$ cat config.mk
export PLATFORM = ihp-sg13g2
export DESIGN_NAME = pic_inta_initiator
export DESIGN_NICKNAME = d
export VERILOG_FILES = /design/src/rtl/pic_pkg.sv /design/src/rtl/pic_inta_initiator.sv
export SDC_FILE = /design/constraint.sdc
export NUM_CORES = 1
export LEC_CHECK = 0
export ABC_CLOCK_PERIOD_IN_PS = 1300
export BUFFER_PORTS_ARGS = -buffer_cell sg13g2_buf_2
export CAP_MARGIN = 20
export CELL_PAD_IN_SITES_DETAIL_PLACEMENT = 2
export CELL_PAD_IN_SITES_GLOBAL_PLACEMENT = 2
export CORE_MARGIN = 20
export CORE_UTILIZATION = 32
export CTS_BUF_LIST = sg13g2_buf_8
export CTS_CLUSTER_DIAMETER = 50
export DETAILED_ROUTE_END_ITERATION = 10
export HOLD_SLACK_MARGIN = 0.08
export PLACE_DENSITY_LB_ADDON = 0.1
export REMOVE_ABC_BUFFERS = 1
export SLEW_MARGIN = 25
export SYNTH_ARGS = -nofsm -noshare
export SYNTH_HDL_FRONTEND = slang
export SYNTH_SLANG_ARGS = --single-unit
$ cat constraint.sdc
create_clock -name CLK -period 1.3 [get_ports CLK]
set_clock_uncertainty 0.2 [all_clocks]
set_input_delay 0.065 -clock CLK [delete_from_list [all_inputs] [get_ports CLK]]
set_output_delay 0.065 -clock CLK [all_outputs]
set_load 0.02 [all_outputs]
$ cat src/rtl/pic_pkg.sv
// pic_pkg: definitions shared between the PIC and its CPU-side acknowledge
// initiator.
//   - pic_state_t : states of the INTA initiator sequencer
//   - OCW2_*      : OCW2 command codes in DATA[7:5], as decoded by the PIC
//   - MODE_*      : MODE bus codes shared with the PIC
//   - eoi_byte()  : builds the End-Of-Interrupt OCW2 byte
package pic_pkg;

  typedef enum logic [2:0] {
    IDLE    = 3'd0,
    INTA1   = 3'd1,
    GAP     = 3'd2,
    INTA2   = 3'd3,
    DELIVER = 3'd4,
    SERVICE = 3'd5,
    EOI     = 3'd6
  } pic_state_t;

  localparam logic [2:0] OCW2_NS_EOI = 3'b001;
  localparam logic [2:0] OCW2_SP_EOI = 3'b011;

  // MODE bus encodings; the PIC decodes the same values.
  localparam logic [1:0] MODE_NORMAL = 2'b00;
  localparam logic [1:0] MODE_ICW    = 2'b01;
  localparam logic [1:0] MODE_OCW    = 2'b10;
  localparam logic [1:0] MODE_POLL   = 2'b11;

  // Specific EOI names the serviced level (vector[2:0]); non-specific EOI
  // lets the PIC clear its highest in-service bit.
  function automatic logic [7:0] eoi_byte(input logic specific,
                                          input logic [2:0] level);
    if (specific)
      return {OCW2_SP_EOI, 2'b00, level};
    else
      return {OCW2_NS_EOI, 5'b00000};
  endfunction

endpackage

$ cat src/rtl/pic_inta_initiator.sv
// pic_inta_initiator: CPU-side end of the PIC interrupt acknowledge protocol.
// On INT & INT_EN it issues two INTA_N pulses, captures the vector byte the
// PIC drives during the second pulse, hands it to the core, and after the
// handler completes writes the EOI OCW2 back to the PIC.
//
// Ports:
//   CLK          in   clock, rising edge
//   RST          in   asynchronous reset, active-high
//   INT          in   interrupt request from the PIC (level)
//   INT_EN       in   CPU interrupt-enable flag
//   DATA_IN      in   [7:0] PIC data bus (vector byte)
//   INTA_N       out  interrupt acknowledge, active-low, registered
//   vector       out  [7:0] captured vector byte
//   vector_valid out  vector is available to the core
//   spurious     out  captured vector is spurious (qualified by vector_valid)
//   vector_ack   in   core has taken the vector
//   service_done in   core has finished the handler
//   OCW2_WR      out  one-cycle write strobe to the PIC
//   OCW2_DATA    out  [7:0] OCW2 byte (qualified by OCW2_WR)
//   busy         out  high in every state except IDLE
module pic_inta_initiator
  import pic_pkg::*;
#(
  parameter int INTA_PULSE_CYCLES = 2,
  parameter int INTA_GAP_CYCLES   = 1,
  parameter int AEOI              = 0,
  parameter int EOI_SPECIFIC      = 1
) (
  input  logic       CLK,
  input  logic       RST,
  input  logic       INT,
  input  logic       INT_EN,
  input  logic [7:0] DATA_IN,
  output logic       INTA_N,
  output logic [7:0] vector,
  output logic       vector_valid,
  output logic       spurious,
  input  logic       vector_ack,
  input  logic       service_done,
  output logic       OCW2_WR,
  output logic [7:0] OCW2_DATA,
  output logic       busy
);

  localparam int MAX_PHASE = (INTA_PULSE_CYCLES > INTA_GAP_CYCLES) ?
                             INTA_PULSE_CYCLES : INTA_GAP_CYCLES;
  localparam int CW = $clog2(MAX_PHASE + 1);
  localparam logic [CW-1:0] PULSE_LOAD = CW'(INTA_PULSE_CYCLES - 1);
  localparam logic [CW-1:0] GAP_LOAD   = CW'(INTA_GAP_CYCLES - 1);

  pic_state_t    state_q, state_d;
  logic [CW-1:0] cnt_q, cnt_d;
  logic          inta_n_q;
  logic [7:0]    vector_q;
  logic          spurious_q;
  // INT level sampled at the end of the first pulse; it only becomes the
  // visible spurious flag together with the vector capture.
  logic          spurious_pend;
  logic          sample_int;
  logic          capture_vec;

  // Next-state / phase counter
  always_comb begin
    state_d     = state_q;
    cnt_d       = cnt_q;
    sample_int  = 1'b0;
    capture_vec = 1'b0;
    case (state_q)
      IDLE: begin
        if (INT && INT_EN) begin
          state_d = INTA1;
          cnt_d   = PULSE_LOAD;
        end
      end
      INTA1: begin
        if (cnt_q == '0) begin
          sample_int = 1'b1;
          state_d    = GAP;
          cnt_d      = GAP_LOAD;
        end else begin
          cnt_d = cnt_q - CW'(1);
        end
      end
      GAP: begin
        if (cnt_q == '0) begin
          state_d = INTA2;
          cnt_d   = PULSE_LOAD;
        end else begin
          cnt_d = cnt_q - CW'(1);
        end
      end
      INTA2: begin
        if (cnt_q == '0) begin
          capture_vec = 1'b1;
          state_d     = DELIVER;
          cnt_d       = '0;
        end else begin
          cnt_d = cnt_q - CW'(1);
        end
      end
      DELIVER: begin
        // A spurious vector has no in-service bit behind it, and auto-EOI
        // mode clears it in the PIC, so neither needs an EOI write.
        if (vector_ack)
          state_d = (spurious_q || (AEOI != 0)) ? IDLE : SERVICE;
      end
      SERVICE: begin
        if (service_done)
          state_d = EOI;
      end
      EOI: begin
        state_d = IDLE;
      end
      default: begin
        state_d = IDLE;
        cnt_d   = '0;
      end
    endcase
  end

  // State, INTA_N and capture registers
  always_ff @(posedge CLK or posedge RST) begin
    if (RST) begin
      state_q       <= IDLE;
      cnt_q         <= '0;
      inta_n_q      <= 1'b1;
      vector_q      <= 8'h00;
      spurious_q    <= 1'b0;
      spurious_pend <= 1'b0;
    end else begin
      state_q  <= state_d;
      cnt_q    <= cnt_d;
      // Driven from the next state so the pin changes in the same cycle the
      // state does, straight from a flop.
      inta_n_q <= !((state_d == INTA1) || (state_d == INTA2));
      if (sample_int)
        spurious_pend <= ~INT;
      if (capture_vec) begin
        vector_q   <= DATA_IN;
        spurious_q <= spurious_pend;
      end
    end
  end

  assign INTA_N       = inta_n_q;
  assign vector       = vector_q;
  assign spurious     = spurious_q;
  assign vector_valid = (state_q == DELIVER);
  assign busy         = (state_q != IDLE);
  assign OCW2_WR      = (state_q == EOI);
  assign OCW2_DATA    = OCW2_WR ? eoi_byte(EOI_SPECIFIC != 0, vector_q[2:0])
                                : 8'h00;

endmodule

==> results of run 1 <==
-- per-stage QoR --
stage	utilization	instances	hold WS (ns)	setup WS, ns	power [mW]
floorplan	-	79	-0.0629	0.179	1.51
global placement	0.408	118	0.00706	0.167	1.79
detailed placement	0.408	118	0.0140	0.160	1.81
CTS	0.481	135	0.119	0.0126	2.27
global route	0.481	135	0.129	0.0184	2.37
finish	0.481	135	0.115	0.104	2.25
-- layout make-up --
| type | count | share of cell area |
|---|---|---|
| Inverter | 6 | 0.0156 |
| Multi-Input combinational cell | 54 | 0.282 |
| Tie cell | 3 | 0.0104 |
| Timing Repair Buffer | 51 | 0.261 |
| Clock buffer | 5 | 0.0564 |
| Sequential cell | 16 | 0.375 |
-- layout by cell type (no fill, tap or decap) --
master	n
buf_2	33
buf_4	1
a22oi_1	1
buf_1	5
nor4_1	1
nand2b_1	1
nor2_1	5
dlygate4sd3_1	12
and2_2	1
mux2_1	9
a21oi_1	4
nand2_2	1
inv_1	6
nand3_1	2
nor2b_1	2
tielo	3
o21ai_1	7
a21o_1	2
a221oi_1	2
or2_1	3
nor2_2	1
nand2b_2	1
xor2_1	1
and2_1	4
nand2_1	6
dfrbpq_1	16
buf_8	5
-- kinds of logic after synthesis --
group,Yosys count,share of synthesized area
multiplexers,9,0.110
XOR/XNOR,1,0.00974
other,1,0.00487
buffers and inverters,14,0.0743
flip-flops,16,0.526
AO/OA/AOI/OAI,16,0.111
AND/OR/NAND/NOR,28,0.164
-- what timing repair did --
action,CTS,global route
resized for setup,1,1
endpoints found under the hold margin,15,0
hold buffers,12,0
endpoints found under the setup margin,3,3
-- worst reg2reg max path, stage by stage (launching register included) --
cell	delay (ns)
dfrbpq_1	0.23
nor2_2	0.10
nand2_2	0.09
or2_1	0.17
buf_4	0.13
mux2_1	0.14
-- Yosys cell counts --
master / number / area (um^2)
nor2b_1: 2 / 18.1
a221oi_1: 2 / 29.0
xor2_1: 1 / 14.5
tielo: 1 / 7.26
nor2_2: 1 / 10.9
nand2_1: 6 / 43.5
buf_2: 2 / 18.1
a21o_1: 2 / 25.4
nor2_1: 5 / 36.3
nand2b_1: 1 / 9.07
a21oi_1: 4 / 36.3
buf_8: 1 / 23.6
nand3_1: 2 / 18.1
nor4_1: 1 / 10.9
dfrbpq_1: 16 / 784
buf_1: 5 / 36.3
nand2b_2: 1 / 14.5
inv_1: 6 / 32.7
and2_1: 5 / 45.4
a22oi_1: 1 / 10.8
or2_1: 3 / 27.2
nand2_2: 1 / 10.9
mux2_1: 9 / 163
o21ai_1: 7 / 63.5
-- state kept, by name, summed over array words and instances, names as in the netlist --
name and cells:
INTA_N 1, vector 8, state_q 3, spurious_pend 1, spurious 1, cnt_q 2
-- layer usage --
metal	GRT usage	up-vias	wire length [um]
Metal5	0	-	0
Metal4	0	0	18
Metal3	0.0699	4	1560
Metal2	0.125	354	2160
Metal1	-	394	-
-- power groups by stage --
stage	clock (mW)	combinational, mW	sequential (mW)
finish	0.416	0.760	1.07
global route	0.444	0.835	1.09
CTS	0.424	0.774	1.07
detailed placement	0	0.741	1.07
global placement	0	0.724	1.07
floorplan	0	0.347	1.16
-- worst min-delay path by stage --
| stage | start | endpoint | slack [ns] | depth (start not counted) |
|---|---|---|---|---|
| finish | vector[3]$_DFFE_PP0P_ | vector[3]$_DFFE_PP0P_ | 0.11 | 1 |
| global route | spurious_pend$_DFFE_PP0P_ | spurious$_DFFE_PP0P_ | 0.13 | 1 |
| CTS | spurious_pend$_DFFE_PP0P_ | spurious_pend$_DFFE_PP0P_ | 0.12 | 2 |
| detailed placement | INT | spurious_pend$_DFFE_PP0P_ | 0.01 | 2 |
| global placement | INT | spurious_pend$_DFFE_PP0P_ | 0.007 | 2 |
| floorplan | INT | spurious_pend$_DFFE_PP0P_ | -0.06 | 1 |
==> results.cfg, run 1 <==
[timing]
fanout_violations = 0
maxSlewHeadroom = 0.915
maxSlewViolCount = 0
timing.fmax_mhz = 836
worst_pin_slew_ns = 0.214
layout_min_cycle_time_ns = 1.20
setup_violations = 0
final.period_utilization = 0.920
fin_setup_tns_ns = 0
final-hold-violation-count = 0
rsz0062_at_grt = false

[synth]
syn_avg_cell_area_um2 = 17.5
synthCells = 85
ys_seq_elements = 16
ys_types = 24
ys_seq_area_frac = 0.526
yosysWarnings = 1
synth_area_um2 = 1490

[routing]
drt-pass1-iter-count = 4
vias_per_cell = 5.57
wire_per_inst_um = 27.7
drtAntennaViolNets = 0
initialDrtViolationCount = 34
vias = 752
drc = 0
drt-total-wl_um = 3750

[worst_hold_path]
worst_hold_path_type = reg -> reg

[layout]
multi_input_area_um2 = 590
diodes = 0
syn_to_final_growth_pct = 40.4
drive_above_1_share = 0.319
fillers = 289
finalInstanceArea_um2 = 2090
nets = 151
seq_area_um2 = 784

[run]
cap_viol_max_count = 0

[critical_path]
criticalPathCategory = reg -> out
crit_chain = buf_1, nor2b_1, and2_2, and2_1, buf_2
slowest_stage = dfrbpq_1
cp-startpoint = state_q[0]$_DFF_PP0_
end_kind = primary output
ff2ff_setup_slack_ns = 0.13
worstPathMaxFanout = 8
worstSetupEndpoint = OCW2_DATA[1]
cp_num_buf_inv = 2
reg2reg_from = cnt_q[0]$_DFFE_PP0P_
max_stage_delay_ns = 0.18
required_ns = 1.03
cp-start-kind = register
r2r_cells = 5
worst-path-stages = 5
cpLargestDelayFamily = simple AND/OR/NAND/NOR gates
crit_arrival_ns = 0.93
rr_endpoint = vector[4]$_DFFE_PP0P_

[global_route]
grt_usage = 0.0469
first_global_vias = 861
grt_max_degree = 9
grt_overflow = 0
grt_antenna_before_repair = 0
grt_pass1_wl_um = 5930

[clock_tree]
cts-root-buf = buf_8
cts_buffer_depth = 2
tritoncts = done
clk_latency_ns = 0.14
cts_sinks = 16
cts_max_level = 2
postCtsSetupRepairBufs = 0
cts_inserted_buffers = 5
clk_pin_slew_ns = 0.02

[power_and_ir_drop]
swShare = 0.283
p_int_mw = 1.61
pwr-share-seq = 0.477
p_leak_nw = 153
combPwrFrac = 0.338
p_clk_frac = 0.185
irDropWorstVdd_mv = 8.73
switching_power_mw = 0.636
power_density_nw_per_um2 = 1070

[floorplan]
initial_core_util = 0.343
chipHeight_um = 108
num_tap_cells = 0
die_w_um = 108
num_rows = 17
ios = 35
dieArea_um2 = 11700
core_um2 = 4350

[placed_design]
placed_area_um2 = 1770
dp_hpwl_um = 2840
portBuffers = 31
gp_congestion = 0.554

[run_status]
outcome = complete, no violations
No activity file was read; power rests on OpenSTA's default activity.
==> run 2, diff against run 1 <==
--- a/config.mk
+++ b/config.mk
@@ -5,13 +5,13 @@
 export SDC_FILE = /design/constraint.sdc
 export NUM_CORES = 1
 export LEC_CHECK = 0
-export ABC_CLOCK_PERIOD_IN_PS = 1300
+export ABC_CLOCK_PERIOD_IN_PS = 1510
 export BUFFER_PORTS_ARGS = -buffer_cell sg13g2_buf_2
 export CAP_MARGIN = 20
 export CELL_PAD_IN_SITES_DETAIL_PLACEMENT = 2
 export CELL_PAD_IN_SITES_GLOBAL_PLACEMENT = 2
 export CORE_MARGIN = 20
-export CORE_UTILIZATION = 32
+export CORE_UTILIZATION = 34
 export CTS_BUF_LIST = sg13g2_buf_8
 export CTS_CLUSTER_DIAMETER = 50
 export DETAILED_ROUTE_END_ITERATION = 10
==> constraint.sdc (replaced) <==
create_clock -name CLK -period 1.51 [get_ports CLK]
set_clock_uncertainty 0.2 [all_clocks]
set_input_delay 0.0755 -clock CLK [delete_from_list [all_inputs] [get_ports CLK]]
set_output_delay 0.0755 -clock CLK [all_outputs]
set_load 0.02 [all_outputs]
==> run 2 against run 1 <==
  * Sequential share of layout area grew 0.49 points
  * Via count shrank 1.3%
  * Clock power shrank 12%
  * Combinational power shrank 17%
  * Global-route usage grew 0.47 points
  * Flip-flop and latch count is the same
  * Core utilization grew 3.8 points
  * Highest routed layer unchanged
==> results.cfg, run 2 (synthesis gave the netlist of run 1 again) <==
[critical_path]
cpLargestDelayFamily = simple AND/OR/NAND/NOR gates
criticalPathCategory = reg -> out
rr_endpoint = vector[6]$_DFFE_PP0P_
worstPathMaxFanout = 6
slowest_stage = dfrbpq_1
crit_arrival_ns = 1.07
crit_chain = buf_1, nor2b_1, and2_1, and2_1, buf_2
ff2ff_setup_slack_ns = 0.25
max_stage_delay_ns = 0.23
cp-start-kind = register
r2r_cells = 5
critical_path.most_common_cell = and2_1
required_ns = 1.23
end_kind = primary output
reg2reg_from = cnt_q[1]$_DFFE_PP0P_
cp_num_buf_inv = 2

[placed_design]
gp_congestion = 0.496
portBuffers = 31
place_inst = 116
dp_hpwl_um = 2960
placed_area_um2 = 1750

[timing]
worst_pin_slew_ns = 0.242
setup_violations = 0
layout_min_cycle_time_ns = 1.35
final.period_utilization = 0.892
fin_setup_tns_ns = 0
maxSlewViolCount = 0
maxSlewHeadroom = 0.904
fanout_violations = 0
holdWs_ns = 0.117
final-hold-violation-count = 0
timing.fmax_mhz = 742
rsz0062_at_grt = false

[power_and_ir_drop]
irDropWorstVdd_mv = 3.67
p_leak_nw = 130
power_density_nw_per_um2 = 940

[global_route]
first_global_vias = 800
grt_antenna_before_repair = 0
grt_overflow = 0
grt_pass1_wl_um = 5990
grt_max_degree = 9
grt_usage = 0.0516

[layout]
post-route-util = 0.519
fin_cells = 133
diodes = 0
nets = 149
fillers = 261
drive_above_1_share = 0.293
finalInstanceArea_um2 = 2060
largest_reg_flops = 8
syn_to_final_growth_pct = 38.6
final_common_cell = buf_2
final_cell_mix = 31 x buf_2, 16 x dfrbpq_1, 12 x dlygate4sd3_1

[worst_hold_path]
worst_hold_path_type = reg -> reg
worstHoldPathCells = 1
hp-start = vector[7]$_DFFE_PP0P_
min_to = vector[7]$_DFFE_PP0P_

[clock_tree]
clk_pin_slew_ns = 0.03
postCtsSetupRepairBufs = 0
clk_latency_ns = 0.14
cts-root-buf = buf_8
hold_buffers = 12
cts.repair.resized = 0
cts_sinks = 16
cts_max_level = 2
tritoncts = done
cts_buffer_depth = 2
cts_inserted_buffers = 5

[floorplan]
num_rows = 16
chipHeight_um = 106
initial_core_util = 0.375
core_um2 = 3980
ios = 35
num_tap_cells = 0
die_w_um = 106
dieArea_um2 = 11300

[routing]
metal2_length_um = 2280
metal4_wirelength_um = 34
drt-pass1-iter-count = 4
vias = 742
wire_per_inst_um = 29.8
vias_per_cell = 5.58
drc = 0
route.metal3.wl_um = 1650
top_layer = Metal4
drtAntennaViolNets = 0
drt-total-wl_um = 3970
initialDrtViolationCount = 46

[run_status]
outcome = complete, no violations

[run]
cap_viol_max_count = 0
==> run 2: cell types whose count changed in the layout (fill, tap and decap cells not counted) <==
| cell | before | now |
|---|---|---|
| buf_2 | 33 | 31 |
| and2_1 | 4 | 5 |
| and2_2 | 1 | 0 |
| buf_1 | 5 | 6 |
| buf_4 | 1 | 0 |
==> run 2: power breakdown <==
part	internal, mW	total, mW	switching [mW]
logic	0.293	0.634	0.341
registers	0.838	0.943	0.105
clock network	0.243	0.364	0.121
==> run 2: per-stage QoR <==
step	power [mW]	setup slack, ns
after floorplan	1.30	0.378
after global routing	2.04	0.0827
after global placement	1.53	0.301
after CTS	1.95	0.187
after detailed placement	1.56	0.289
final	1.94	0.163
==> run 2: final cells by class <==
type                       instances  area (um^2)  area share
clock buffer                       5          118      0.0571
multi-input combinational         54          588       0.285
timing repair buffer              49          521       0.252
sequential                        16          784       0.380
inverter                           6         32.7      0.0158
tie                                3         21.8      0.0105
==> run 2: how the worst max path moves through the flow <==
stage | start | cells after the start | slack (ns) | endpoint
after floorplan | state_q[2]$_DFF_PP0_ | 3 | 0.38 | OCW2_DATA[0]
after global placement | cnt_q[0]$_DFFE_PP0P_ | 5 | 0.30 | vector[4]$_DFFE_PP0P_
after detailed placement | cnt_q[0]$_DFFE_PP0P_ | 5 | 0.29 | vector[4]$_DFFE_PP0P_
after CTS | state_q[2]$_DFF_PP0_ | 5 | 0.19 | OCW2_DATA[1]
after global routing | state_q[2]$_DFF_PP0_ | 5 | 0.08 | OCW2_DATA[1]
final | state_q[2]$_DFF_PP0_ | 5 | 0.16 | OCW2_DATA[2]
==> run 2: routing by layer <==
metal,global-route usage,up-vias
Metal2,0.142,347
Metal3,0.0731,8
Metal4,0,0
Metal5,0,-
Metal1,-,387
==> run 3, diff against run 2 <==
--- a/config.mk
+++ b/config.mk
@@ -5,20 +5,21 @@
 export SDC_FILE = /design/constraint.sdc
 export NUM_CORES = 1
 export LEC_CHECK = 0
+export ABC_AREA = 1
 export ABC_CLOCK_PERIOD_IN_PS = 1510
 export BUFFER_PORTS_ARGS = -buffer_cell sg13g2_buf_2
 export CAP_MARGIN = 20
 export CELL_PAD_IN_SITES_DETAIL_PLACEMENT = 2
 export CELL_PAD_IN_SITES_GLOBAL_PLACEMENT = 2
 export CORE_MARGIN = 20
-export CORE_UTILIZATION = 34
+export CORE_UTILIZATION = 33
 export CTS_BUF_LIST = sg13g2_buf_8
 export CTS_CLUSTER_DIAMETER = 50
 export DETAILED_ROUTE_END_ITERATION = 10
 export HOLD_SLACK_MARGIN = 0.08
 export PLACE_DENSITY_LB_ADDON = 0.1
 export REMOVE_ABC_BUFFERS = 1
-export SLEW_MARGIN = 25
+export SLEW_MARGIN = 15
 export SYNTH_ARGS = -nofsm -noshare
 export SYNTH_HDL_FRONTEND = slang
 export SYNTH_SLANG_ARGS = --single-unit
==> run 3 against run 2 <==
  * Global-route usage decreased by 0.51 points
  * Cell count up 21%
  * Flip-flop and latch count did not move
  * Critical path type unchanged
  * Largest power group unchanged
==> results.cfg, run 3 <==
[synth]
ys_seq_elements = 16
synth_ff_type = dfrbpq_1
yosys-top-cells-area = dfrbpq_1 50%, nand2_1 12%, inv_1 6.9%
synthCells = 113
yosysMostFrequentCell = nand2_1
synth_top_area_cell = dfrbpq_1
synth.cells.most_frequent = 27 x nand2_1, 20 x inv_1, 16 x dfrbpq_1
ys_seq_area_frac = 0.498
ys_types = 18
synth_top_area_share = 0.498
yosysWarnings = 1
synth_area_um2 = 1570
syn_avg_cell_area_um2 = 13.9

[clock_tree]
cts_sinks = 16
clk_latency_ns = 0.14
cts-root-buf = buf_8
cts_inserted_buffers = 5
postCtsSetupRepairBufs = 0
cts_buffer_depth = 2
tritoncts = done
cts_max_level = 2
clk_pin_slew_ns = 0.02

[layout]
seq_area_um2 = 784
syn_to_final_growth_pct = 34.8
multi_input_area_um2 = 557
diodes = 0
nets = 177
final_cell_mix = 31 x buf_2, 27 x nand2_1, 20 x inv_1
fillers = 305
drive_above_1_share = 0.261
final_common_cell = buf_2
largest_reg_flops = 8
post-route-util = 0.481

[power_and_ir_drop]
p_leak_nw = 152
p_clk_frac = 0.190
power_density_nw_per_um2 = 891
pwr-share-seq = 0.489
irDropWorstVdd_mv = 7.23
switching_power_mw = 0.570
combPwrFrac = 0.321
p_int_mw = 1.32
swShare = 0.301

[run_status]
outcome = complete, no violations

[timing]
fin_setup_tns_ns = 0
maxSlewViolCount = 0
rsz0062_at_grt = false
fanout_violations = 0
layout_min_cycle_time_ns = 1.25
final.period_utilization = 0.827
final-hold-violation-count = 0
setup_violations = 0
worst_pin_slew_ns = 0.208
timing.fmax_mhz = 801
maxSlewHeadroom = 0.917

[critical_path]
max_stage_delay_ns = 0.24
critical_path.most_common_cell = inv_1
cpLargestDelayFamily = buffers and inverters
criticalPathCategory = reg -> out
end_kind = primary output
cp_num_buf_inv = 3
ff2ff_setup_slack_ns = 0.34
slowest_stage = dfrbpq_1
crit_chain = inv_1, nor3_2, inv_1, nor2b_1, buf_2
crit_arrival_ns = 0.97
required_ns = 1.23
worstPathMaxFanout = 6
cp-start-kind = register

[routing]
drtAntennaViolNets = 0
metal4_wirelength_um = 0
drt-total-wl_um = 3810
metal2_length_um = 2200
initialDrtViolationCount = 19
route.metal3.wl_um = 1610
vias = 800
drc = 0
vias_per_cell = 4.97
drt-pass1-iter-count = 4
wire_per_inst_um = 23.7

[floorplan]
chipHeight_um = 109
dieArea_um2 = 11900
die_w_um = 109
initial_core_util = 0.357
core_um2 = 4410
num_rows = 17
ios = 35
num_tap_cells = 0

[global_route]
grt_overflow = 0
grt_antenna_before_repair = 0
grt_pass1_wl_um = 6000
grt_usage = 0.0465
first_global_vias = 908
grt_max_degree = 9

[worst_hold_path]
worst_hold_path_type = reg -> reg

[placed_design]
portBuffers = 31
gp_congestion = 0.528
dp_hpwl_um = 3050

[run]
cap_viol_max_count = 0
==> run 3: changes by cell type in the layout (fill, tap and decap cells not counted), sizes merged, moves of 4 or more <==
| cell | delta |
|---|---|
| mux2 | -9 |
| inv | +16 |
| nor3 | +5 |
| nand3 | +4 |
| nor2 | +6 |
| and2 | -5 |
| nand2 | +21 |
==> run 3: path summary, 6_finish.rpt <==
check                                            from               endpoint  cells after the start
worst min-delay path            vector[7]$_DFFE_PP0P_  vector[7]$_DFFE_PP0P_                      2
worst max-delay path             state_q[2]$_DFF_PP0_           OCW2_DATA[0]                      5
max in group asynchronous                         RST  vector[1]$_DFFE_PP0P_                      4
min in group asynchronous                         RST  vector[5]$_DFFE_PP0P_                      3
worst max register to register   state_q[0]$_DFF_PP0_  vector[5]$_DFFE_PP0P_                      5
worst min register to register  vector[7]$_DFFE_PP0P_  vector[7]$_DFFE_PP0P_                      2
==> run 3: cell type report <==
class,count,area share
Tie cell,3,0.0103
Inverter,22,0.0599
Clock buffer,5,0.0556
Multi-Input combinational cell,67,0.263
Sequential cell,16,0.370
Timing Repair Buffer,48,0.242
==> run 3: kinds of logic (layout without fill, tap and decap cells) <==
logic type             count (synthesis)  after routing  share of synthesized area
and+or+nand+nor                       56             56                      0.286
buffers and inverters                 29             75                      0.148
DFF                                   16             16                      0.498
AOI/OAI and AO/OA                     11             11                     0.0634
other                                  1              3                    0.00461
==> run 3: per-stage QoR <==
step                instances  total power [mW]  instance area [um^2]  hold slack, ns  setup WS (ns)
detailed placement        144              1.52                  1800          0.0331          0.273
CTS                       161              1.91                  2110          0.0911          0.101
finish                    161              1.89                  2120          0.0902          0.261
global placement          144              1.49                  1800          0.0222          0.367
global route              161              2.01                  2120           0.111          0.104
floorplan                 108              1.28                  1480         -0.0524        -0.0882
==> run 3: power by group through the flow <==
stage / registers, mW / logic [mW] / clock network (mW)
finish: 0.924 / 0.606 / 0.360
global route: 0.944 / 0.684 / 0.385
CTS: 0.925 / 0.616 / 0.366
detailed placement: 0.926 / 0.596 / 0
global placement: 0.921 / 0.573 / 0
floorplan: 0.974 / 0.303 / 0
==> run 3: worst register-to-register path: stages, from the launching register on <==
cell	delay, ns
dfrbpq_1	0.27
inv_4	0.06
nor3_2	0.11
nand2_2	0.11
buf_1	0.16
o21ai_1	0.12
==> run 3: per-layer routing <==
layer   vias up  global-route usage
Metal2      349               0.122
Metal5        -                   0
Metal1      449                   -
Metal3        2              0.0705
Metal4        0                   0
==> run 3: what timing repair did <==
action                                 in CTS  in global routing
gates resized for setup                     0                  1
setup endpoints to repair                   0                  2
endpoints found under the hold margin      16                  0
hold buffers                               12                  0
